## src/rtl/mac_result_requant_drain.sv

```systemverilog
// Requantizes a finished MAC accumulator word into 1/2/4 signed 8-bit lanes
// and streams them out, one lane per beat, through a small valid/ready FIFO.
module mac_result_requant_drain #(
  parameter int ACC_W = 56,
  parameter int OUT_W = 8,
  parameter int DEPTH = 4
) (
  input  logic             clk,
  input  logic             rstn,
  input  logic             acc_valid,
  output logic             acc_ready,
  input  logic [ACC_W-1:0] acc_data,
  input  logic [1:0]       prec_level,
  input  logic [5:0]       shamt,
  output logic             out_valid,
  input  logic             out_ready,
  output logic [OUT_W-1:0] out_data,
  output logic [1:0]       out_lane,
  output logic             out_last,
  output logic             out_sat,
  output logic             err
);

  localparam int PW = $clog2(DEPTH);
  localparam int CW = PW + 1;
  localparam int EW = OUT_W + 4;
  localparam logic signed [56:0] SAT_MAX = 57'(2 ** (OUT_W - 1) - 1);
  localparam logic signed [56:0] SAT_MIN = 57'(-(2 ** (OUT_W - 1)));

  typedef enum logic {IDLE, DRAIN} state_t;

  state_t state, state_nxt;
  logic              alive;
  logic              accept, push, pop, full;
  logic [ACC_W-1:0]  acc_q;
  logic [1:0]        prec_q;
  logic [5:0]        sh_q;
  logic [1:0]        cnt;
  logic              lane_last, q_sat;
  logic [OUT_W-1:0]  q_data;
  logic signed [56:0] x, rnd, sum, v;
  logic [27:0]       half;
  logic [13:0]       quarter;

  logic [EW-1:0]     mem [DEPTH];
  logic [PW-1:0]     wr_ptr, rd_ptr;
  logic [CW-1:0]     count;
  logic [EW-1:0]     head;

  // alive keeps acc_ready low during reset and until the first edge after release
  always_ff @(posedge clk or negedge rstn) begin
    if (!rstn) begin
      state <= IDLE;
      alive <= 1'b0;
    end else begin
      state <= state_nxt;
      alive <= 1'b1;
    end
  end

  always_comb begin
    state_nxt = state;
    acc_ready = 1'b0;
    accept    = 1'b0;
    push      = 1'b0;
    case (state)
      IDLE: begin
        acc_ready = alive;
        accept    = acc_valid & alive;
        if (accept && prec_level != 2'b11) state_nxt = DRAIN;
      end
      DRAIN: begin
        push = ~full;
        if (push && lane_last) state_nxt = IDLE;
      end
      default: state_nxt = IDLE;
    endcase
  end

  always_ff @(posedge clk or negedge rstn) begin
    if (!rstn) begin
      acc_q  <= '0;
      prec_q <= '0;
      sh_q   <= '0;
      cnt    <= '0;
      err    <= 1'b0;
    end else begin
      err <= accept && (prec_level == 2'b11);
      if (accept) begin
        acc_q  <= acc_data;
        prec_q <= prec_level;
        sh_q   <= (shamt > 6'd55) ? 6'd55 : shamt;
        cnt    <= '0;
      end else if (push) begin
        cnt <= cnt + 2'd1;
      end
    end
  end

  // Lane select, sign-extend to 57 bits, round-half-up shift, saturate.
  always_comb begin
    half    = cnt[0] ? acc_q[55:28] : acc_q[27:0];
    quarter = acc_q[13:0];
    case (cnt)
      2'd1:    quarter = acc_q[27:14];
      2'd2:    quarter = acc_q[41:28];
      2'd3:    quarter = acc_q[55:42];
      default: quarter = acc_q[13:0];
    endcase
    case (prec_q)
      2'b00: begin
        x         = {acc_q[55], acc_q[55:0]};
        lane_last = 1'b1;
      end
      2'b01: begin
        x         = {{29{half[27]}}, half};
        lane_last = (cnt == 2'd1);
      end
      default: begin
        x         = {{43{quarter[13]}}, quarter};
        lane_last = (cnt == 2'd3);
      end
    endcase
    rnd = (sh_q == '0) ? '0 : (57'(1) << (sh_q - 6'd1));
    sum = x + rnd;
    v   = sum >>> sh_q;
    if (v > SAT_MAX) begin
      q_data = SAT_MAX[OUT_W-1:0];
      q_sat  = 1'b1;
    end else if (v < SAT_MIN) begin
      q_data = SAT_MIN[OUT_W-1:0];
      q_sat  = 1'b1;
    end else begin
      q_data = v[OUT_W-1:0];
      q_sat  = 1'b0;
    end
  end

  assign full = (count == CW'(DEPTH));
  assign pop  = (count != '0) & out_ready;

  always_ff @(posedge clk or negedge rstn) begin
    if (!rstn) begin
      wr_ptr <= '0;
      rd_ptr <= '0;
      count  <= '0;
    end else begin
      if (push) wr_ptr <= wr_ptr + 1'b1;
      if (pop)  rd_ptr <= rd_ptr + 1'b1;
      case ({push, pop})
        2'b10:   count <= count + 1'b1;
        2'b01:   count <= count - 1'b1;
        default: count <= count;
      endcase
    end
  end

  always_ff @(posedge clk) begin
    if (push) mem[wr_ptr] <= {q_data, cnt, lane_last, q_sat};
  end

  // Head fields are forced to zero while empty so reset/empty outputs read 0.
  assign head      = mem[rd_ptr];
  assign out_valid = (count != '0);
  assign {out_data, out_lane, out_last, out_sat} = out_valid ? head : '0;

endmodule
```

## config.mk

```make
export PLATFORM = asap7
export DESIGN_NAME = mac_result_requant_drain
export DESIGN_NICKNAME = d
export VERILOG_FILES = /design/src/rtl/mac_result_requant_drain.sv
export SDC_FILE = /design/constraint.sdc
export NUM_CORES = 1
export LEC_CHECK = 0
export BUFFER_PORTS_ARGS = -buffer_cell BUFx2_ASAP7_75t_R
export CORE_ASPECT_RATIO = 0.8
export CORE_MARGIN = 3
export CORE_UTILIZATION = 55
export CORNER = BC
export DETAILED_ROUTE_END_ITERATION = 12
export PLACE_DENSITY = 0.75
export REMOVE_ABC_BUFFERS = 1
export SETUP_SLACK_MARGIN = 20.0
export SLEW_MARGIN = 20
export SYNTH_ARGS = -nofsm -noshare
export SYNTH_HDL_FRONTEND = slang
export SYNTH_SLANG_ARGS = --single-unit
```

## constraint.sdc

```tcl
# times in ps, capacitances in fF
create_clock -name clk -period 720 [get_ports clk]
set_clock_uncertainty 5 [all_clocks]
set_input_delay 36 -clock clk [delete_from_list [all_inputs] [get_ports clk]]
set_output_delay 36 -clock clk [all_outputs]
set_load 2 [all_outputs]
```

# == Word level (Yosys, flattened, before mapping) ==
# Memories as Yosys holds them, arrays and structs flattened.
# Index checks and enable logic that the tools add are counted.
# word_totals
out_inout_bits,15
mem_bits_rw,48
wordCells,66
regBits,76
input_bits,68
memories,1
# op_classes
n_mux,22
n_bitwise,4
n_eq_ne,9
n_reduce_logical,8
order_cmp,3
add_sub_neg,7
shift,2
# mem_list
memory,depth,word_bits,read_ports,rd_clocked_by_memory_dff,write_ports,line_no,source
mem,4,12,1,0,1,45,logic [EW-1:0] mem [DEPTH];
# op_table
op,n
case mux 57 bit (2 select lines),1
adder 57 bit,1
greater-than comparator 57 x 8 -> 1 bit (second input constant),1
less-than comparator 57 x 8 -> 1 bit (second input constant),1
two-way mux 57 bit,1
left shift 1 x 6 -> 57 bit (first input constant),1
>>> shifter 57 x 6 -> 57 bit,1
case mux 14 bit (3 select lines),1
two-way mux 28 bit,1
two-way mux 8 bit,2
two-way mux 12 bit,1
two-way mux 1 bit,9
== test 2 bit (second input constant),4
adder 2 x 1 -> 2 bit (second input constant),3
== test 2 x 1 -> 1 bit (second input constant),3
greater-than comparator 6 bit (second input constant),1
logical NOT 6 bit,1
two-way mux 6 bit,1
case mux 3 bit (2 select lines),1
subtractor 6 x 1 -> 6 bit (second input constant),1
two-way mux 2 bit,2
case mux 1 bit (2 select lines),2
nonzero test 2 bit,2
adder 3 x 1 -> 3 bit (second input constant),1
8 further kinds,12

# == Longest topological paths before layout ==
# Gate-level depths: netlist (run 1).
# depth
ltp_word,8
mapped_depth,29
mapped_depth_nobuf,22

# == Worst setup path before layout (run 1) ==
# OpenSTA, ideal clock, no wires.
# synth_path
kind,reg-to-reg
startpoint,register cnt[0]
endpoint,memory mem[0][6] (netlist bit)
period_less_slack_ps,646.6
required_time_ps,708.4
n_path_buf,4
path_slack_ps,73.4
stages_incl_launch_ff,27
setup_time_ps,6.6
arrival_ps,635.0
cell_sequence,DFFASRHQNx1 > BUFx3 > BUFx2 > NOR2x1 > AO21x1 > AO222x2 > AND4x1 > FAx1 > INVx1 > AO21x1 > AO22x1 > AO21x1 > AO221x1 > BUFx2 > AO22x1 > AO221x1 > OR3x1 > OA211x2 > BUFx3 > AO222x2 > AO21x1 > AO221x1 > OR5x1 > OR4x1 > OR4x2 > AND2x4 > AO211x2
# synth_via
elab_chain_cells,8
word_cells_on_any_way,12
cone_classes,1 x add/sub; 2 x order compare; 3 x eq/ne; 1 x shift; 5 x mux
# synth_lines
element,line_no,source
start: declaration,38,logic [1:0] cnt;
start signal: assignment,95,cnt <= cnt + 2'd1;
== test 2 bit / == test 2 x 1 -> 1 bit (equally long branches),104,case (cnt)
case mux 14 bit (3 select lines),104,
case mux 57 bit (2 select lines) *,110,case (prec_q)
adder 57 bit *,125,sum = x + rnd;
>>> shifter 57 x 6 -> 57 bit *,126,v = sum >>> sh_q;
less-than comparator 57 x 8 -> 1 bit,130,end else if (v < SAT_MIN) begin
two-way mux 8 bit,130,
two-way mux 8 bit *,127,if (v > SAT_MAX) begin
end: declaration,45,
# Every way passes the cells marked *; elsewhere a longest branch is shown, timed or not.

# == Worst setup path in the final report (run 1) ==
# layout_path
startpoint,register cnt[0]
endpoint,memory mem[1][6] (netlist bit)
# Same word-level chain as after synthesis.

==> results.yml, run 1 <==
synthesis:
  synthXorXnorAreaFrac: 0.0423
  syn_inst: 2868
  synth_compound_area_frac: 0.430
  synthFlopType: "DFFASRHQNx1"
  ys_top_cells_by_count: "272 x AO21x1, 247 x AND2x2, 204 x NAND2x1"
  synth_top_area_cell: "DFFASRHQNx1"
  synth_adder_area_share: 0.00252
  synthTopCellsByArea: "DFFASRHQNx1 8.5%, AO21x1 7.0%, AND2x2 6.3%"
  post_synth.cell_area_avg_um2: 0.119
  yosysSeqAreaShare: 0.126
  synthesis.area_um2: 341
  ys_warn_count: 1
  yosysUniqueCellTypes: 54
  synthSimpleGateAreaFrac: 0.335
  async_flop_share: 0.613
  ys_seq_elements: 124
  synth_top_area_share: 0.0845
  post-synth-top-count-cell: "AO21x1"
  synth_comb_area_leader: "compound AO/OA/AOI/OAI gates"
sta:
  drv_slew: 0
  fmax_mhz: 1430
  fin_ws_ps: 19.3
  fin_crit_sh: 0.973
  fin_crit_ps: 701
  hold_slack_ps: -4.46
  hold_viol: 7
  worstMarginPinSlew_ps: 196
  slew_headroom: 0.387
  setup_violations: 0
  rsz0062_at_grt: "false"
route:
  vias_per_cell: 9.89
  avgRoutedWirePerCell_um: 3.41
  drtIter0Drc: 1140
  via_count: 32700
  first_pass_iters: 6
  wl_um: 11300
  drc: 0
  ant_nets: 0
setup_path:
  setup.worst_path.class: "flip-flop to flip-flop"
  required_ps: 770
  startpoint_type: "flip-flop"
  critPathMaxFanout: 40
  end_kind: "flip-flop"
  worstPathArrival_ps: 751
cells_and_area:
  multi_input_area_um2: 276
  antenna_cells: 0
  fin_nets: 3157
  final_cell_count_no_fill: 3304
  syn_to_final_growth_pct: 8.13
  fillers: 3090
  utilization: 0.606
  layout-drive-gt1-share: 0.411
  regArea_um2: 42.8
min_path:
  hold_path.class: "primary input to asynchronous set/reset pin"
clock_network:
  cts.path.max_buffers: 2
  cts_num_sinks: 124
  clk_pin_slew_worst_paths_ps: 12
  cts_buffers: 17
  cts_tree: "built"
  cts_root_buf: "BUFx8"
  clk_latency_ps: 73
  htreeDepth: 4
power:
  p_total_mw: 6.28
  peakVddDrop_mv: 5.04
  p_leak_nw: 235
  power_density_nw_per_um2: 17000
global_routing:
  grt_busiest_layer: "M2"
  gr-usage-all-layers: 0.131
  grt_start_max_net_pins: 68
  m4_usage: 0.0703
  overflow: 0
  grtUsagem3: 0.247
  grt_pass1_wl_um: 16000
  grt_pass1_vias: 27200
  grt_use_m2: 0.297
floorplan:
  die_area_um2: 956
  die_x_um: 33.8
  initial_utilization: 0.560
  pin_count: 83
  coreArea_um2: 608
  row_count: 81
  die_h_um: 28.3
placement:
  io_buffers: 82
  placed_cells: 3080
  gp_congestion: 0.682
  dp_worst_setup_slack_ps: 23.3
  dpl.hpwl_um: 8770
job:
  timing.max_cap.violations: 0
outcome:
  status: "finished with violations"
  failed_checks: "hold timing"
[cells in the final DEF (no fill, tap or decap), drive strengths merged, types with 6 or more instances in the layout]
| cell type | n |
|---|---|
| BUF | 376 |
| AO21 | 275 |
| AND2 | 252 |
| NAND2 | 204 |
| AND3 | 145 |
| OA21 | 139 |
| NOR2 | 136 |
| OA211 | 129 |
| OR3 | 119 |
| INV | 90 |
| AND4 | 89 |
| AOI21 | 88 |
| OAI21 | 83 |
| AO221 | 80 |
| TIEHI | 77 |
| XNOR2 | 76 |
| DFFASRHQN | 76 |
| OR2 | 75 |
| OR4 | 62 |
| AO211 | 61 |
| AOI211 | 49 |
| DFFHQN | 48 |
| NAND3 | 48 |
| AO32 | 34 |
| AOI221 | 34 |
| OA22 | 31 |
| AND5 | 28 |
| OA31 | 24 |
| NOR3 | 22 |
| AOI22 | 22 |
| OR5 | 21 |
| AO31 | 20 |
| AO22 | 17 |
| OAI22 | 14 |
| XOR2 | 14 |
| OA222 | 12 |
| AO33 | 7 |
| AO222 | 6 |
[power breakdown]
group          total (mW)  switching [mW]  internal (mW)
clock               0.426           0.147          0.278
sequential          0.612           0.158          0.453
combinational        5.25            2.96           2.29
[worst max-delay path, cell delays in order, from the launching register on]
cell         delay (ps)
DFFASRHQNx1          49
BUFx10               30
AND2x2               24
OR3x1                23
BUFx3                27
OA22x2               32
NAND3x1              29
AND4x1               40
AND4x2               39
AND2x2               19
AO221x1              33
NOR3x1               21
OR4x2                42
AO32x1               28
AO32x1               32
AOI21x1              12
AO221x1              27
AND4x1               21
AND5x1               30
OA211x2              21
OR2x2                25
BUFx3                24
AO211x2              25
[registers in the layout (all words and copies together), names as in the netlist]
name	flops
prec_q	2
err	1
count	3
state	1
mem	48
sh_q	6
wr_ptr	2
cnt	2
acc_q	56
rd_ptr	2
alive	1
[logic make-up (layout without fill, tap and decap cells)]
group,count (synthesis),count (layout)
AO/OA/AOI/OAI,1134,1135
XOR/XNOR,90,90
adder cells (fa/ha/maj),6,6
buffers and inverters,312,468
flip-flops,124,124
other,1,77
AND/OR/NAND/NOR,1201,1201
[area by class of cell]
cell class                 instances  share of cell area
inverter                          81             0.00989
sequential                       124               0.116
clock buffer                      21              0.0177
clock inverter                    11             0.00400
multi-input combinational       2432               0.750
tie                               77             0.00914
tap                              203              0.0161
timing repair buffer             355              0.0771
[layer usage]
metal,wire length [um],vias up
M4,2400,353
M1,-,11300
M2,3420,17200
M7,0,-
M6,21,0
M5,368,22
M3,5050,3730
[worst paths after layout]
path / from / endpoint / slack [ps] / depth (start not counted)
worst max register to register: cnt[0] / mem[1][6] / 19 / 22
worst max-delay path: cnt[0] / mem[1][6] / 19 / 22
max in group asynchronous: rstn / sh_q[1] / 652 / 3
worst min register to register: mem[3][11] / mem[3][11] / 32 / 1
worst min-delay path: rstn / acc_q[21] / -4 / 3
min in group clk: acc_data[10] / acc_q[10] / -1 / 4
[stage by stage]
stage          hold slack, ps  cell area, um^2  TNS (ps)
5_1_grt                  1.92              369         0
3_3_place_gp             30.9              346         0
2_1_floorplan            14.1              326    -16543
6_report                -4.46              369         0
3_5_place_dp             31.7              346         0
4_1_cts                 0.156              365         0
[repair_timing]
action | 4_1_cts | 5_1_grt
resized for setup | 0 | 18
setup endpoints to repair | 0 | 28
hold buffers | 154 | 19
setup buffers | 0 | 17
hold endpoints to repair | 95 | 19
No activity file was read; power rests on OpenSTA's default activity.
==> run 2: changes to the inputs <==
--- a/config.mk
+++ b/config.mk
@@ -11,6 +11,7 @@
 export CORE_UTILIZATION = 55
 export CORNER = BC
 export DETAILED_ROUTE_END_ITERATION = 12
+export GPL_TIMING_DRIVEN = 0
 export PLACE_DENSITY = 0.75
 export REMOVE_ABC_BUFFERS = 1
 export SETUP_SLACK_MARGIN = 20.0
==> constraint.sdc (replaced) <==
# times in ps, capacitances in fF
create_clock -name clk -period 720 [get_ports clk]
set_clock_uncertainty 5 [all_clocks]
set_input_delay 72 -clock clk [delete_from_list [all_inputs] [get_ports clk]]
set_output_delay 72 -clock clk [all_outputs]
set_load 2 [all_outputs]
==> results.yml, run 2 (synthesis results as in run 1) <==
route:
  wl_um: 11000
  drc: 0
  first_pass_iters: 4
  vias_per_cell: 10.0
  avgRoutedWirePerCell_um: 3.41
  drtIter0Drc: 1170
  via_count: 32500
  ant_nets: 0
placement:
  io_buffers: 82
  placed_cells: 3049
  dpl.hpwl_um: 8440
  gp_congestion: 0.699
  dp_worst_setup_slack_ps: -207
cells_and_area:
  layout-drive-gt1-share: 0.421
  regArea_um2: 42.8
  final_common_cell: "AO21x1"
  fillers: 3024
  multi_input_area_um2: 280
  syn_to_final_growth_pct: 9.94
  layout_common_cells: "256 x AO21x1, 245 x AND2x2, 202 x NAND2x1"
  antenna_cells: 0
  largest_register_ffs: 56
  fin_nets: 3089
  utilization: 0.616
  regMostFlops: "acc_q"
  final_cell_count_no_fill: 3236
  reg_top3: "acc_q (56), mem (48), sh_q (6)"
power:
  p_leak_nw: 250
  pwr-share-seq: 0.091
  power_density_nw_per_um2: 17400
  p_comb_frac: 0.847
  clkPwrFrac: 0.062
  peakVddDrop_mv: 5.40
  p_sw_frac: 0.506
  switching_power_mw: 3.30
  internal_power_mw: 3.22
sta:
  drv_slew: 0
  tns_ps: 0
  setup_violations: 0
  fin_ws_ps: 14.6
  fin_crit_sh: 0.980
  slew_headroom: 0.411
  hold_viol: 0
  hold_slack_ps: 13.0
  rsz0062_at_grt: "true"
  worstMarginPinSlew_ps: 188
  fin_crit_ps: 705
  fmax_mhz: 1420
clock_network:
  clk_pin_slew_worst_paths_ps: 10
  htreeDepth: 4
  cts_buffers: 17
  cts_num_sinks: 124
  cts_tree: "built"
  clk_latency_ps: 71
  cts_root_buf: "BUFx8"
  cts.path.max_buffers: 2
floorplan:
  pin_count: 83
  die_h_um: 28.3
  row_count: 81
  die_x_um: 33.8
  die_area_um2: 956
  coreArea_um2: 608
  initial_utilization: 0.560
min_path:
  hold_depth: 2
  worstHoldStart: "acc_data[14]"
  hold_path.class: "primary input to flip-flop"
  holdPathEnd: "acc_q[14]"
outcome:
  status: "completed"
setup_path:
  reg2reg_depth: 23
  worstPathArrival_ps: 757
  required_ps: 771
  rrSetupSlack_ps: 15
  cp-startpoint: "cnt[0]"
  max_stage_delay_ps: 50
  end_kind: "flip-flop"
  cp_common_cell: "BUFx3"
  worstPathCellList: "BUFx12 > BUFx3 > INVx4 > OAI21x1 > BUFx3 > AO21x2 > BUFx3 > OAI21x1 > AND4x2 > AND4x1 > AND2x2 > AOI221x1 > AO32x2 > OA21x2 > AO221x2 > AO221x1 > AO221x1 > OR3x1 > OR5x1 > OR4x1 > OR4x2 > AND2x4 > AO211x2"
  regToRegStartpoint: "cnt[0]"
  startpoint_type: "flip-flop"
  r2r_end: "mem[0][5]"
  setup.worst_path.class: "flip-flop to flip-flop"
  cp_slowest_cell: "DFFASRHQNx1"
  critPathMaxFanout: 23
global_routing:
  grt_pass1_vias: 27000
  gr-usage-all-layers: 0.129
  grt_start_max_net_pins: 64
  overflow: 0
  grt_pass1_wl_um: 15800
job:
  timing.max_cap.violations: 0
==> run 2: power by group through the flow <==
stage	registers [mW]	clock network, mW	logic, mW
global placement	0.794	0	4.94
floorplan	0.728	0	4.24
finish	0.594	0.406	5.52
CTS	0.597	0.414	5.27
global route	0.600	0.417	5.62
detailed placement	0.640	0	5.04
==> run 2: critical path, delay by kind of cell, from the launching register on <==
kind                   cells  cell delay (ps)
AO/OA/AOI/OAI             10              268
AND/OR/NAND/NOR            8              238
buffers and inverters      5              113
flip-flops                 1               50
==> run 2: area by class of cell <==
type / instances / share of cell area
clock buffers: 20 / 0.0167
well taps: 203 / 0.0158
repair buffers: 280 / 0.0848
clock inverters: 12 / 0.00272
multi-input cells: 2439 / 0.747
inverters: 81 / 0.0101
tie cells: 77 / 0.00899
flip-flops and latches: 124 / 0.114
==> run 2: worst max-delay path by stage <==
stage	to	cells after the start
final	mem[0][5]	23
after global routing	mem[0][5]	27
after floorplan	mem[0][10]	19
after CTS	mem[0][5]	26
after detailed placement	mem[0][6]	24
after global placement	mem[1][6]	19
==> run 2: stage by stage <==
| stage | instance area [um^2] | power [mW] |
|---|---|---|
| finish | 375 | 6.52 |
| global route | 375 | 6.64 |
| CTS | 368 | 6.28 |
| detailed placement | 349 | 5.68 |
| global placement | 338 | 5.73 |
| floorplan | 326 | 4.97 |
==> run 2: repair_timing <==
| action | CTS | global route |
|---|---|---|
| gates cloned | 7 | 9 |
| resized for setup | 74 | 38 |
| hold endpoints to repair | 46 | 0 |
| setup buffers | 60 | 44 |
| endpoints found under the setup margin | 32 | 32 |
| hold buffers | 35 | 0 |
| pin swaps | 33 | 51 |
==> run 2: metal layers <==
| metal | track usage | wire length [um] | vias up |
|---|---|---|---|
| M1 | - | - | 11200 |
| M2 | 0.293 | 3390 | 17200 |
| M3 | 0.242 | 4900 | 3628 |
| M4 | 0.0672 | 2290 | 411 |
| M5 | 0.0304 | 420 | 32 |
| M6 | 0 | 28 | 4 |
| M7 | 0.000642 | 10 | - |
==> run 3: changes to the inputs <==
--- a/config.mk
+++ b/config.mk
@@ -12,7 +12,7 @@
 export CORNER = BC
 export DETAILED_ROUTE_END_ITERATION = 12
 export GPL_TIMING_DRIVEN = 0
-export PLACE_DENSITY = 0.75
+export PLACE_DENSITY = 0.83
 export REMOVE_ABC_BUFFERS = 1
 export SETUP_SLACK_MARGIN = 20.0
 export SLEW_MARGIN = 20
==> results.yml, run 3 (synthesis results as in run 1) <==
sta:
  slew_headroom: 0.387
  fin_ws_ps: 11.1
  fin_crit_sh: 0.985
  worstMarginPinSlew_ps: 196
  fin_crit_ps: 709
  hold_viol: 0
  drv_slew: 0
  setup_violations: 0
  fmax_mhz: 1410
  rsz0062_at_grt: "true"
floorplan:
  row_count: 81
  die_x_um: 33.8
  initial_utilization: 0.560
  coreArea_um2: 608
  pin_count: 83
  die_h_um: 28.3
  die_area_um2: 956
placement:
  dp_worst_setup_slack_ps: -218
  gp_congestion: 0.693
  io_buffers: 82
  dpl.hpwl_um: 8240
setup_path:
  end_kind: "flip-flop"
  max_stage_delay_ps: 42
  cp_common_cell: "BUFx16f"
  startpoint_type: "flip-flop"
  regToRegStartpoint: "cnt[0]"
  required_ps: 773
  setup.worst_path.class: "flip-flop to flip-flop"
  critPathMaxFanout: 20
  worstPathArrival_ps: 762
  rrSetupSlack_ps: 11
  cp_slowest_cell: "DFFASRHQNx1"
  reg2reg_depth: 25
  r2r_end: "mem[1][6]"
cells_and_area:
  syn_to_final_growth_pct: 8.84
  layout_common_cells: "263 x AO21x1, 245 x AND2x2, 202 x NAND2x1"
  regMostFlops: "acc_q"
  utilization: 0.610
  multi_input_area_um2: 279
  largest_register_ffs: 56
  regArea_um2: 42.8
  fillers: 2775
  antenna_cells: 0
  fin_nets: 3044
  final_common_cell: "AO21x1"
  layout-drive-gt1-share: 0.405
  reg_top3: "acc_q (56), mem (48), sh_q (6)"
route:
  wl_m2_um: 3120
  drtIter0Drc: 1133
  vias_per_cell: 10.2
  avgRoutedWirePerCell_um: 3.42
  wl_um: 10900
  wl_m4_um: 2340
  ant_nets: 0
  route.m3.wl_um: 4920
  first_pass_iters: 5
  drc: 0
  via_count: 32600
clock_network:
  cts_root_buf: "BUFx8"
  clk_pin_slew_worst_paths_ps: 10
  cts_buffers: 17
  htreeDepth: 4
  cts_tree: "built"
  clk_latency_ps: 71
  cts.path.max_buffers: 2
  cts_num_sinks: 124
power:
  peakVddDrop_mv: 5.42
  power_density_nw_per_um2: 17600
  p_leak_nw: 248
  p_total_mw: 6.52
min_path:
  hold_path.class: "primary input to flip-flop"
  worstHoldStart: "acc_data[13]"
  hold_depth: 2
  holdPathEnd: "acc_q[13]"
global_routing:
  gr-usage-all-layers: 0.128
  overflow: 0
  grt_pass1_wl_um: 15800
  grt_pass1_vias: 27500
  grt_start_max_net_pins: 67
job:
  timing.max_cap.violations: 0
outcome:
  status: "completed"
==> run 3: changes by cell type in the layout (fill, tap and decap cells not counted), moves of 6 or more <==
cell / delta
AND4x2: -6
AO21x2: -6
AO21x1: +7
BUFx6f: -10
BUFx3: -12
BUFx2: -26
==> run 3: metal layers <==
metal | vias up | part of all wire | global-route usage
M4 | 537 | 0.21 | 0.0672
M2 | 17000 | 0.29 | 0.280
M3 | 3949 | 0.45 | 0.244
M7 | - | 0 | 0
M5 | 45 | 0.046 | 0.0360
M6 | 0 | 0.0029 | 0.00137
M1 | 11100 | - | -
==> run 3: critical path: cells and delay by family (launching register included) <==
kind / cells / cell delay (ps)
simple gates: 11 / 311
compound gates: 8 / 210
buf+inv: 6 / 110
flops: 1 / 42
==> run 3: where the power goes <==
part           switching, mW  internal, mW  total, mW
clock                  0.142         0.313      0.455
sequential             0.146         0.453      0.599
combinational           3.00          2.47       5.47
==> run 3: worst max-delay path by stage <==
stage	start	endpoint	slack [ps]
final	cnt[0]	mem[1][6]	11
after global routing	cnt[0]	mem[0][7]	13
after CTS	cnt[0]	mem[0][7]	20
after detailed placement	prec_q[1]	mem[2][9]	-218
after global placement	sh_q[0]	mem[0][9]	-737
after floorplan	sh_q[0]	mem[0][10]	-490
==> run 3: cell type report <==
cell class | count | share of cell area
Clock inverter | 8 | 0.00204
Sequential cell | 124 | 0.115
Clock buffer | 24 | 0.0202
Timing Repair Buffer | 235 | 0.0750
Multi-Input combinational cell | 2439 | 0.752
Tie cell | 77 | 0.00908
Inverter | 81 | 0.0101
Tap cell | 203 | 0.0160
==> run 3: stage by stage <==
step | TNS [ps] | instance area (um^2) | hold WS (ps) | std cells
after global placement | -25315 | 338 | 30.9 | 2998
after global routing | 0 | 371 | 8.26 | 3191
final | 0 | 371 | 10.1 | 3191
after CTS | 0 | 368 | 0.0318 | 3168
after detailed placement | -6760 | 349 | 31.6 | 3047
after floorplan | -16543 | 326 | 30.2 | 2713
==> run 3: repair_timing <==
action,CTS,global route
setup endpoints to repair,32,28
setup buffers,67,19
gates resized for setup,82,12
pin swaps,39,32
hold buffers,9,0
hold endpoints to repair,20,0
gates cloned,13,4
